File: config.mk
export PLATFORM = ihp-sg13g2
export DESIGN_NAME = pwm_duty_meter_flat
export DESIGN_NICKNAME = d
export VERILOG_FILES = /design/src/rtl/pwm_duty_meter_if.sv /design/src/rtl/pwm_duty_meter.sv /design/src/flat_wrapper.sv
export SDC_FILE = /design/constraint.sdc
export NUM_CORES = 1
export LEC_CHECK = 0
export BUFFER_PORTS_ARGS = -buffer_cell sg13g2_buf_2
export CAP_MARGIN = 30
export CORE_MARGIN = 20
export CORE_UTILIZATION = 24
export CTS_CLUSTER_SIZE = 6
export DETAILED_ROUTE_END_ITERATION = 8
export GPL_TIMING_DRIVEN = 1
export MAX_ROUTING_LAYER = Metal4
export PLACE_DENSITY_LB_ADDON = 0.12
export SLEW_MARGIN = 40
export SYNTH_ARGS = -nofsm -noshare
export SYNTH_HDL_FRONTEND = slang
export SYNTH_SLANG_ARGS = --single-unit
File: constraint.sdc
create_clock -name clk -period 3.19 [get_ports clk]
set_clock_uncertainty 0.1 [all_clocks]
set_input_delay 0.319 -clock clk [delete_from_list [all_inputs] [get_ports clk]]
set_output_delay 0.319 -clock clk [all_outputs]
set_load 0.1 [all_outputs]
File: src/rtl/pwm_duty_meter_if.sv
// Signal bundle between the PWM duty meter and its user: the measured input
// plus all result/status outputs. The meter attaches as slave.
interface pwm_duty_meter_if;
  logic       pwm_in;
  logic [3:0] duty;
  logic       duty_valid;
  logic [7:0] period;
  logic       stuck;
  logic       busy;
  logic       dropped;

  modport master (
    output pwm_in,
    input  duty, duty_valid, period, stuck, busy, dropped
  );

  modport slave (
    input  pwm_in,
    output duty, duty_valid, period, stuck, busy, dropped
  );
endinterface

File: src/rtl/pwm_duty_meter.sv
// PWM duty meter: measures the period and high time between consecutive
// rising edges of an asynchronous PWM input and reports the duty cycle in
// tenths (0..10), computed by repeated addition, one step per cycle.
module pwm_duty_meter (
  input logic             clk,
  input logic             rst_n,
  pwm_duty_meter_if.slave bus
);

  typedef enum logic [1:0] {StIdle, StMeasure, StCalc, StDone} state_e;

  state_e      state_q, state_d;
  logic        s1, s2, s3;
  logic        level, rise, timeout;
  logic [7:0]  pcnt, hcnt;
  logic [7:0]  p_q, p_d;
  logic [11:0] target_q, target_d;
  logic [11:0] acc_q, acc_d;
  logic [11:0] acc_sum;
  logic [3:0]  k_q, k_d;
  logic [3:0]  duty_q, duty_d;
  logic [7:0]  period_q, period_d;
  logic        stuck_q, stuck_d;
  logic        valid_q, valid_d;
  logic        dropped_q, dropped_d;

  assign level   = s2;
  assign rise    = s2 & ~s3;
  assign acc_sum = acc_q + {4'd0, p_q};

  // Fires on the edge where pcnt steps 254 -> 255; a coincident rise wins.
  // IDLE is excluded so an unarmed block never reports a timeout.
  assign timeout = (state_q != StIdle) && !stuck_q && !rise && (pcnt == 8'd254);

  // Input synchroniser, edge history and period/high-time counters.
  always_ff @(posedge clk) begin
    if (!rst_n) begin
      s1   <= 1'b0;
      s2   <= 1'b0;
      s3   <= 1'b0;
      pcnt <= 8'd0;
      hcnt <= 8'd0;
    end else begin
      s1 <= bus.pwm_in;
      s2 <= s1;
      s3 <= s2;
      if (rise) begin
        pcnt <= 8'd1;
        hcnt <= 8'd1;
      end else begin
        if (pcnt != 8'd255) pcnt <= pcnt + 8'd1;
        if (level && (hcnt != 8'd255)) hcnt <= hcnt + 8'd1;
      end
    end
  end

  // FSM state and datapath registers.
  always_ff @(posedge clk) begin
    if (!rst_n) begin
      state_q   <= StIdle;
      p_q       <= 8'd0;
      target_q  <= 12'd0;
      acc_q     <= 12'd0;
      k_q       <= 4'd0;
      duty_q    <= 4'd0;
      period_q  <= 8'd0;
      stuck_q   <= 1'b0;
      valid_q   <= 1'b0;
      dropped_q <= 1'b0;
    end else begin
      state_q   <= state_d;
      p_q       <= p_d;
      target_q  <= target_d;
      acc_q     <= acc_d;
      k_q       <= k_d;
      duty_q    <= duty_d;
      period_q  <= period_d;
      stuck_q   <= stuck_d;
      valid_q   <= valid_d;
      dropped_q <= dropped_d;
    end
  end

  // Next-state and datapath updates; duty is the largest k with k*P <= 10*H.
  always_comb begin
    state_d   = state_q;
    p_d       = p_q;
    target_d  = target_q;
    acc_d     = acc_q;
    k_d       = k_q;
    duty_d    = duty_q;
    period_d  = period_q;
    stuck_d   = stuck_q;
    valid_d   = 1'b0;
    dropped_d = 1'b0;

    case (state_q)
      StIdle: begin
        if (rise) begin
          stuck_d = 1'b0;
          state_d = StMeasure;
        end
      end
      StMeasure: begin
        if (rise) begin
          p_d      = pcnt;
          // 10*H as 8*H + 2*H
          target_d = {1'b0, hcnt, 3'b000} + {3'b000, hcnt, 1'b0};
          acc_d    = 12'd0;
          k_d      = 4'd0;
          state_d  = StCalc;
        end
      end
      StCalc: begin
        if (rise) dropped_d = 1'b1;
        if ((k_q < 4'd10) && (acc_sum <= target_q)) begin
          acc_d = acc_sum;
          k_d   = k_q + 4'd1;
        end else begin
          duty_d   = k_q;
          period_d = p_q;
          valid_d  = 1'b1;
          state_d  = StDone;
        end
      end
      StDone: begin
        if (rise) dropped_d = 1'b1;
        state_d = StMeasure;
      end
      default: state_d = StIdle;
    endcase

    if (timeout) begin
      stuck_d = 1'b1;
      duty_d  = level ? 4'd10 : 4'd0;
      valid_d = 1'b1;
      state_d = StIdle;
    end
  end

  assign bus.duty       = duty_q;
  assign bus.duty_valid = valid_q;
  assign bus.period     = period_q;
  assign bus.stuck      = stuck_q;
  assign bus.dropped    = dropped_q;
  assign bus.busy       = (state_q == StCalc) || (state_q == StDone);

endmodule
File: src/flat_wrapper.sv
// flat-port wrapper written by rule: the top's interface ports become plain ports
module pwm_duty_meter_flat 
  (clk, rst_n, bus_pwm_in, bus_duty, bus_duty_valid, bus_period, bus_stuck, bus_busy, bus_dropped);
  pwm_duty_meter_if bus_i ();
  input logic clk;
  input logic rst_n;
  input wire logic [$bits(bus_i.pwm_in)-1:0] bus_pwm_in;
  output wire logic [$bits(bus_i.duty)-1:0] bus_duty;
  output wire logic [$bits(bus_i.duty_valid)-1:0] bus_duty_valid;
  output wire logic [$bits(bus_i.period)-1:0] bus_period;
  output wire logic [$bits(bus_i.stuck)-1:0] bus_stuck;
  output wire logic [$bits(bus_i.busy)-1:0] bus_busy;
  output wire logic [$bits(bus_i.dropped)-1:0] bus_dropped;
  assign bus_i.pwm_in = bus_pwm_in;
  assign bus_duty = bus_i.duty;
  assign bus_duty_valid = bus_i.duty_valid;
  assign bus_period = bus_i.period;
  assign bus_stuck = bus_i.stuck;
  assign bus_busy = bus_i.busy;
  assign bus_dropped = bus_i.dropped;
  pwm_duty_meter u_core (.clk(clk), .rst_n(rst_n), .bus(bus_i));
endmodule
-- Yosys cells after proc, flatten, opt, wreduce, memory -nomap -nowiden
Index checks and enable logic that the tools add are counted.
- register bits after elaboration: 72
- input port bits: 3
- logic and storage cells: 90
- output and inout bits: 16
- multiplexer cells: 25
- reduce and logical (&&, ||, !) cells: 26
- order comparisons: 2
- add/subtract/negate cells: 5
- bitwise logic cells: 4
- equal/unequal tests: 11
- operators with widths (kind ; number):
    $mux 12 ; 2
    $mux 4 ; 6
    $pmux 12 s2 ; 1
    $add 8x1->8 const B ; 2
    $ne 8x8->1 const B ; 2
    $reduce_bool 2->1 ; 7
    $add 11x9->12 ; 1
    $add 12x8->12 ; 1
    $le 12x12->1 ; 1
    $mux 1 ; 11
    $reduce_and 2->1 ; 5
    $eq 8x8->1 const B ; 1
    $ne 2x1->1 const B ; 4
    $pmux 2 s4 ; 1
    $pmux 4 s2 ; 1
    $mux 2 ; 3
    $reduce_and 3->1 ; 2
    $reduce_or 2->1 ; 3
    $logic_and 1x1->1 ; 5
    $add 4x1->4 const B ; 1
    $eq 2x2->1 const B ; 2
    $lt 4x4->1 const B ; 1
    $not 1->1 ; 3
    $eq 2x1->1 const B ; 1
    other kinds (5) ; 6

-- Logic depth before layout (Yosys ltp)
Gate-level depths: netlist of the first run.
- depth in word-level cells: 7
- depth in mapped cells: 17
- mapped depth without buffers: 12

-- Least setup slack after synthesis of the first run
Ideal clock, no wire load.
- kind: reg2reg
- start point: register u_core.p_q[0]
- end point: register u_core.acc_q[1]
- data required time: 2.964 ns
- clock period less this slack: 2.354 ns
- setup time: 0.126 ns
- path buffers: 4
- data arrival time: 2.128 ns
- slack: 0.836 ns
- stages on the path, launching flop included: 17
- cell sequence: dfrbpq_1 buf_8 a22oi_1 or4_1 buf_1 a21o_1 a221oi_1 or3_1 buf_4 mux2_1 or4_1 a221oi_1 nand4_1 and3_1 buf_2 o21ai_1 a21oi_1
- word-level cells in the longest chain between the ends: 5
- elaborated cells on any way between the ends: 7
- those cells by class: add/sub: 1; order compare: 1; eq/ne: 1; mux: 2; reduce/logical: 2
- ends and longest elaborated chain (item ; RTL line ; text):
    start, declared ; pwm_duty_meter.sv:16 ; logic [7:0] p_q, p_d;
    start signal, assigned ; pwm_duty_meter.sv:72 ; p_q <= p_d;
    $add 12x8->12 * ; pwm_duty_meter.sv:29 ; assign acc_sum = acc_q + {4'd0, p_q};
    $le 12x12->1 ; pwm_duty_meter.sv:116 ; if ((k_q < 4'd10) && (acc_sum <= target_q)) begin
    $logic_and 1x1->1 ; pwm_duty_meter.sv:116 ;
    $ne 2x1->1 (no line) ; n/a ;
    $reduce_and 3->1 (no line) ; n/a ;
    end signal, assigned ; pwm_duty_meter.sv:63 ; acc_q <= 12'd0;
    end signal, assigned ; pwm_duty_meter.sv:74 ; acc_q <= acc_d;
    end, declared ; pwm_duty_meter.sv:18 ; logic [11:0] acc_q, acc_d;
Mark *: on every way between the ends. The rest lies on a longest branch, timed or not. The select of a mux whose other input is x is not followed.
A chain may end at the register's enable or synchronous reset.

-- Worst setup path after layout of the first run
- start point: register u_core.p_q[0]
- end point: register u_core.acc_q[8]
The elaborated chain is that of the path after synthesis.

==> flow_metrics.py, run 1 <==
metrics = {
    "floorplan": {
        "die-area_sq_um": 50800,
        "num_tap_cells": 0,
        "dieWidth_um": 225,
        "start_util_pct": 24.6,
        "num_rows": 48,
        "coreArea_sq_um": 33500,
        "die_y_um": 225,
        "io_pins": 19,
    },
    "timing": {
        "worst_pin_slew_ns": 0.383,
        "grt_setup_unrepaired": "no",
        "max_freq_ghz": 0.357,
        "maxSlewViolCount": 0,
        "relSlewSlack_pct": 84.7,
        "setup_tns_ns": 0,
        "hold_viol_final": 0,
        "fin_ws_ns": 0.389,
        "finalSetupViolCount": 0,
        "drv_fanout": 1,
        "finalCriticalPeriod_ns": 2.80,
        "fin_crit_sh_pct": 87.8,
    },
    "clocking": {
        "cts_inserted_buffers": 17,
        "clk_latency_ns": 0.30,
        "root_buffer": "buf_8",
        "cts_tree": "built",
        "cts-resized-gates": 0,
        "ctsLongestPathBuffers": 2,
        "clk_pin_slew_worst_paths_ns": 0.03,
        "htree_levels": 4,
        "clock_sinks": 71,
        "hold_buffers": 0,
        "post-cts-setup-buffer-count": 0,
    },
    "route": {
        "metal3_wirelength_mm": 7.57,
        "drtPass1Iterations": 4,
        "routed_wl_mm": 16.4,
        "dr_total_vias": 3848,
        "drt_iter0_markers": 142,
        "vias_per_cell": 5.84,
        "ant_nets": 0,
        "drc": 0,
        "wire_per_inst_um": 24.8,
        "metal2_length_mm": 8.72,
        "dr_wl_metal4_um": 82,
    },
    "pwr": {
        "powerDensity_nw_per_um2": 248,
        "leakagePower_nw": 1530,
        "switching_power_mw": 0.362,
        "sequentialPowerShare_pct": 52.0,
        "clock_power_share_pct": 46.0,
        "combPwrFrac_pct": 2.0,
        "switching_share_pct": 15.4,
        "ir_drop_v": 0.00393,
        "intPower_mw": 1.98,
    },
    "placed_design": {
        "place_congestion": 0.590,
        "dp_hpwl_mm": 12.9,
        "portBuffers": 18,
        "dpl_worst_slack_ns": 0.418,
    },
    "worst_setup_path": {
        "crit_fanout": 8,
        "reg2reg_from": "u_core.p_q[0]",
        "r2r_cells": 13,
        "endpoint_kind": "flop",
        "rr_endpoint": "u_core.acc_q[8]",
        "critical_path_class": "flop to flop",
        "start_kind": "flop",
        "ff2ff_setup_slack_ns": 0.39,
        "worstPathRequired_ns": 3.28,
        "cp.arrival_ns": 2.89,
    },
    "worst_hold_path": {
        "hold_start": "bus_pwm_in",
        "hold_path.class": "input pin to flop",
        "holdPathStages": 2,
        "min_to": "u_core.s1",
    },
    "yosys": {
        "avgSynthCellArea_sq_um": 14.6,
        "synth_area_leaders": "dfrbpq_1 42%, nand2_1 6.3%, a21oi_1 6.2%",
        "synth_top_area_cell": "dfrbpq_1",
        "yosysMostFrequentCell": "nand2_1",
        "synth_common_cells": "72 x nand2_1, 71 x dfrbpq_1, 56 x a21oi_1",
        "synth_area_sq_um": 8250,
        "synth_top_flop_cell": "dfrbpq_1",
        "ys_seq_area_share_pct": 42.2,
        "synth_cell_types": 31,
        "synthCells": 564,
        "netlist.area_leader.share_pct": 42.2,
        "synth-warning-count": 1,
        "synth_seq_cells": 71,
    },
    "final_layout": {
        "syn2layout_area_growth_pct": 14.9,
        "antenna_cells": 0,
        "drive_gt1_share_pct": 5.77,
        "fin_util_pct": 28.3,
        "nets": 655,
    },
    "global_routing": {
        "grt_max_degree": 17,
        "grt-ovfl-total": 0,
        "gr-usage-all-layers_pct": 6.25,
        "antenna_found_initial": 0,
        "grt_pass1_wl_mm": 26.1,
        "grt_pass1_vias": 4030,
    },
    "outcome": {
        "status": "finished with violations",
        "violations": "fanout limit",
    },
    "job": {
        "maxCapViolCount": 0,
    },
}
## flip-flops by register name (all words and copies together), names as in the netlist, 2 cells and up
name and cells:
u_core.p_q 8, u_core.bus.period 8, u_core.state_q 2, u_core.pcnt 8, u_core.bus.duty 4, u_core.hcnt 8, u_core.k_q 4, u_core.target_q 11
u_core.acc_q 12
## power groups by stage
stage / registers [mW] / logic [mW] / clock network, mW
after floorplan: 1.23 / 0.0387 / 0
after global placement: 1.23 / 0.0477 / 0
after detailed placement: 1.23 / 0.0479 / 0
after CTS: 1.22 / 0.0482 / 1.11
after global routing: 1.22 / 0.0559 / 1.15
final: 1.22 / 0.0478 / 1.08
## per-layer routing
metal | GRT usage, % | share of wire [%] | vias up
Metal1 | - | - | 2099
Metal5 | - | 0 | -
Metal3 | 7.59 | 46 | 27
Metal4 | 0 | 0.50 | 0
Metal2 | 10.8 | 53 | 1722
## worst max-delay path, stage by stage (launching register included)
cell	delay (ns)
dfrbpq_1	0.25
a22oi_1	0.21
nor4_2	0.25
o21ai_1	0.21
a221oi_1	0.22
or3_1	0.20
mux2_1	0.20
nor4_2	0.15
o21ai_1	0.11
a22oi_1	0.14
o21ai_1	0.25
buf_1	0.19
nor3_1	0.11
or3_1	0.10
## through the flow
stage	cell area, sq um	cells	hold slack (ns)	power (mW)
6_report	9480	659	0.0740	2.35
5_1_grt	9480	659	0.0386	2.42
4_1_cts	9480	659	0.0432	2.38
3_5_place_dp	8680	633	0.154	1.28
3_3_place_gp	8680	633	0.151	1.28
2_1_floorplan	8750	634	0.149	1.27
## layout make-up
type / instances / area [sq um]
Fill cell: 2316 / 24100
Multi-Input combinational cell: 426 / 4200
Clock buffer: 17 / 749
Inverter: 13 / 70.8
Clock inverter: 9 / 49.0
Tie cell: 71 / 515
Sequential cell: 71 / 3480
Timing Repair Buffer: 52 / 410
## worst max-delay path by stage
| stage | startpoint | endpoint | depth (start not counted) |
|---|---|---|---|
| 4_1_cts | u_core.p_q[0] | u_core.acc_q[8] | 13 |
| 3_3_place_gp | u_core.p_q[0] | u_core.acc_q[8] | 13 |
| 6_report | u_core.p_q[0] | u_core.acc_q[8] | 13 |
| 3_5_place_dp | u_core.p_q[1] | u_core.acc_q[8] | 13 |
| 2_1_floorplan | u_core.p_q[0] | u_core.acc_q[1] | 16 |
| 5_1_grt | u_core.p_q[0] | u_core.acc_q[8] | 13 |
## cells by family after synthesis
kind of cell / count (synthesis) / share of synthesized area [%]
buf+inv: 66 / 6.75
flops: 71 / 42.2
xor+xnor: 32 / 5.63
compound gates: 129 / 15.5
simple gates: 256 / 27.9
mux: 9 / 1.98
other cells: 1 / 0.0880
## cell usage in the layout (no fill, tap or decap), types with 19 or more instances in the layout
cell / instances
tiehi: 71
dfrbpq_1: 71
buf_1: 34
xnor2_1: 19
and2_1: 25
o21ai_1: 46
nor2_1: 48
nand2_1: 72
a21oi_1: 56
inv_1: 22
Power figures use the tool's default switching activity.
==> run 2: changes to the inputs <==
CORE_UTILIZATION = 47   (was 24)
==> run 2 against run 1 <==
  * The run still ends with fanout limit unresolved
  * Clock-buffer cell count did not move
  * Wire length fell by 7.2%
  * Maximum frequency rose by 1.2%
  * Setup slack improved by 0.034 ns
  * Sequential share of layout area rose by 1.4 points
  * Cell count did not move
  * Hold slack got worse by 0.036 ns
  * Critical path depth rose by 1
  * Sequential power barely moved
  * Clock power fell by 40%
  * Combinational power fell by 1%
  * Power fell by 18%
  * Critical endpoint is now u_core.bus.period[7]
  * Largest cell class unchanged
  * Highest routed layer unchanged
==> flow_metrics.py, run 2 (synthesis results as in run 1) <==
metrics = {
    "final_layout": {
        "reg_top3": "u_core.acc_q (12), u_core.target_q (11)",
        "regMostFlops": "u_core.acc_q",
        "mostFrequentLayoutCells": "72 x nand2_1, 71 x dfrbpq_1, 71 x tiehi, 56 x a21oi_1, 48 x nor2_1",
        "mostFrequentLayoutCell": "nand2_1",
        "syn2layout_area_growth_pct": 10.6,
        "nets": 655,
        "antenna_cells": 0,
        "drive_gt1_share_pct": 5.77,
        "largest_reg_flops": 12,
    },
    "global_routing": {
        "gr-usage-metal3_pct": 11.4,
        "grt_use_metal4_pct": 0,
        "grt_busiest_layer": "Metal2",
        "grt_pass1_wl_mm": 24.1,
        "use_metal2_pct": 18.2,
        "grt_pass1_vias": 3813,
        "antenna_found_initial": 0,
        "gr-usage-all-layers_pct": 10.0,
        "grt_max_degree": 17,
        "grt-ovfl-total": 0,
    },
    "pwr": {
        "ir_drop_v": 0.00200,
        "sequentialPowerShare_pct": 63.5,
        "powerDensity_nw_per_um2": 210,
        "switching_power_mw": 0.306,
        "leakagePower_nw": 519,
        "intPower_mw": 1.61,
        "clock_power_share_pct": 34.0,
        "switching_share_pct": 15.9,
        "combPwrFrac_pct": 2.5,
    },
    "clocking": {
        "cts_tree": "built",
        "cts_inserted_buffers": 17,
        "htree_levels": 4,
        "clock_sinks": 71,
        "ctsLongestPathBuffers": 2,
        "cts-resized-gates": 0,
        "post-cts-setup-buffer-count": 0,
        "hold_buffers": 0,
        "root_buffer": "buf_4",
        "clk_latency_ns": 0.34,
        "clk_pin_slew_worst_paths_ns": 0.03,
    },
    "outcome": {
        "status": "finished with violations",
        "violations": "fanout limit",
    },
    "floorplan": {
        "io_pins": 19,
        "die-area_sq_um": 29700,
        "die_y_um": 172,
        "dieWidth_um": 172,
        "start_util_pct": 48.6,
        "num_rows": 34,
        "coreArea_sq_um": 17000,
        "num_tap_cells": 0,
    },
    "worst_setup_path": {
        "path_cells": "a22oi_1 > nor4_2 > o21ai_1 > and4_1 > nor4_2 > nand2_1 > xor2_1 > o21ai_1 > nand2_1 > o21ai_1 > buf_1 > buf_1 > nand4_1 > o21ai_1",
        "endpoint_kind": "flop",
        "cp.arrival_ns": 2.87,
        "cp_common_cell": "o21ai_1",
        "start_kind": "flop",
        "critical_path_class": "flop to flop",
        "slowest_delay_ns": 0.25,
        "reg2reg_from": "u_core.p_q[0]",
        "worstPathRequired_ns": 3.29,
        "r2r_cells": 14,
        "crit_start": "u_core.p_q[0]",
        "crit_slowest_cell": "dfrbpq_1",
        "crit_fanout": 8,
    },
    "route": {
        "wire_per_inst_um": 23.1,
        "vias_per_cell": 6.05,
        "drtPass1Iterations": 4,
        "drc": 0,
        "routed_wl_mm": 15.2,
        "drt_iter0_markers": 183,
        "dr_wl_metal4_um": 547,
        "metal2_length_mm": 8.11,
        "dr_total_vias": 3986,
        "metal3_wirelength_mm": 6.54,
        "ant_nets": 0,
    },
    "worst_hold_path": {
        "hold_start": "bus_pwm_in",
        "holdPathStages": 2,
        "hold_path.class": "input pin to flop",
    },
    "placed_design": {
        "portBuffers": 18,
        "dp_hpwl_mm": 11.7,
        "place_congestion": 0.564,
        "dpl_worst_slack_ns": 0.467,
    },
    "timing": {
        "fin_crit_sh_pct": 86.8,
        "maxSlewViolCount": 0,
        "worst_pin_slew_ns": 0.312,
        "finalSetupViolCount": 0,
        "drv_fanout": 1,
        "hold_viol_final": 0,
        "relSlewSlack_pct": 87.5,
        "finalCriticalPeriod_ns": 2.77,
        "setup_tns_ns": 0,
        "max_freq_ghz": 0.361,
        "fin_ws_ns": 0.422,
        "grt_setup_unrepaired": "no",
    },
    "job": {
        "maxCapViolCount": 0,
    },
}
run 2: cell count changes in the layout (fill, tap and decap cells not counted):
cell,change
buf_4,+1
buf_8,+15
buf_16,-16
run 2: worst paths after layout:
path | endpoint | slack [ns]
hold / removal | u_core.s1 | 0.04
hold reg to reg | u_core.level | 0.16
setup / recovery | u_core.bus.period[7] | 0.42
setup reg to reg | u_core.bus.period[7] | 0.42
run 2: worst max-delay path: cells and delay by family, from the launching register on:
kind / cells / cell delay, ns
xor+xnor: 1 / 0.17
simple gates: 6 / 1.00
compound gates: 5 / 0.74
buf+inv: 2 / 0.40
flops: 1 / 0.25
run 2: layout make-up:
class | count | area, sq um
Inverter | 13 | 70.8
Multi-Input combinational cell | 426 | 4200
Clock buffer | 17 | 392
Sequential cell | 71 | 3480
Clock inverter | 9 | 49.0
Timing Repair Buffer | 52 | 410
Tie cell | 71 | 515
Fill cell | 1005 | 7850
run 2: power groups by stage:
stage          combinational (mW)  clock, mW  sequential [mW]
2_1_floorplan              0.0387          0             1.23
3_3_place_gp               0.0457          0             1.23
3_5_place_dp               0.0461          0             1.23
4_1_cts                    0.0463      0.665             1.22
5_1_grt                    0.0536      0.705             1.22
6_report                   0.0472      0.651             1.22
run 2: layer usage:
layer,share of wire (%),up-vias
Metal5,0,-
Metal4,3.6,0
Metal3,43,91
Metal2,53,1793
Metal1,-,2102
run 2: stage by stage:
step	hold WS [ns]	util [%]	area, sq um	total power, mW	cells
after floorplan	0.149	-	8750	1.27	634
after global placement	0.153	51.2	8680	1.28	633
after detailed placement	0.158	51.2	8680	1.28	633
after CTS	0.0225	53.8	9120	1.93	659
after global routing	0.0127	53.8	9120	1.98	659
final	0.0376	53.8	9120	1.92	659
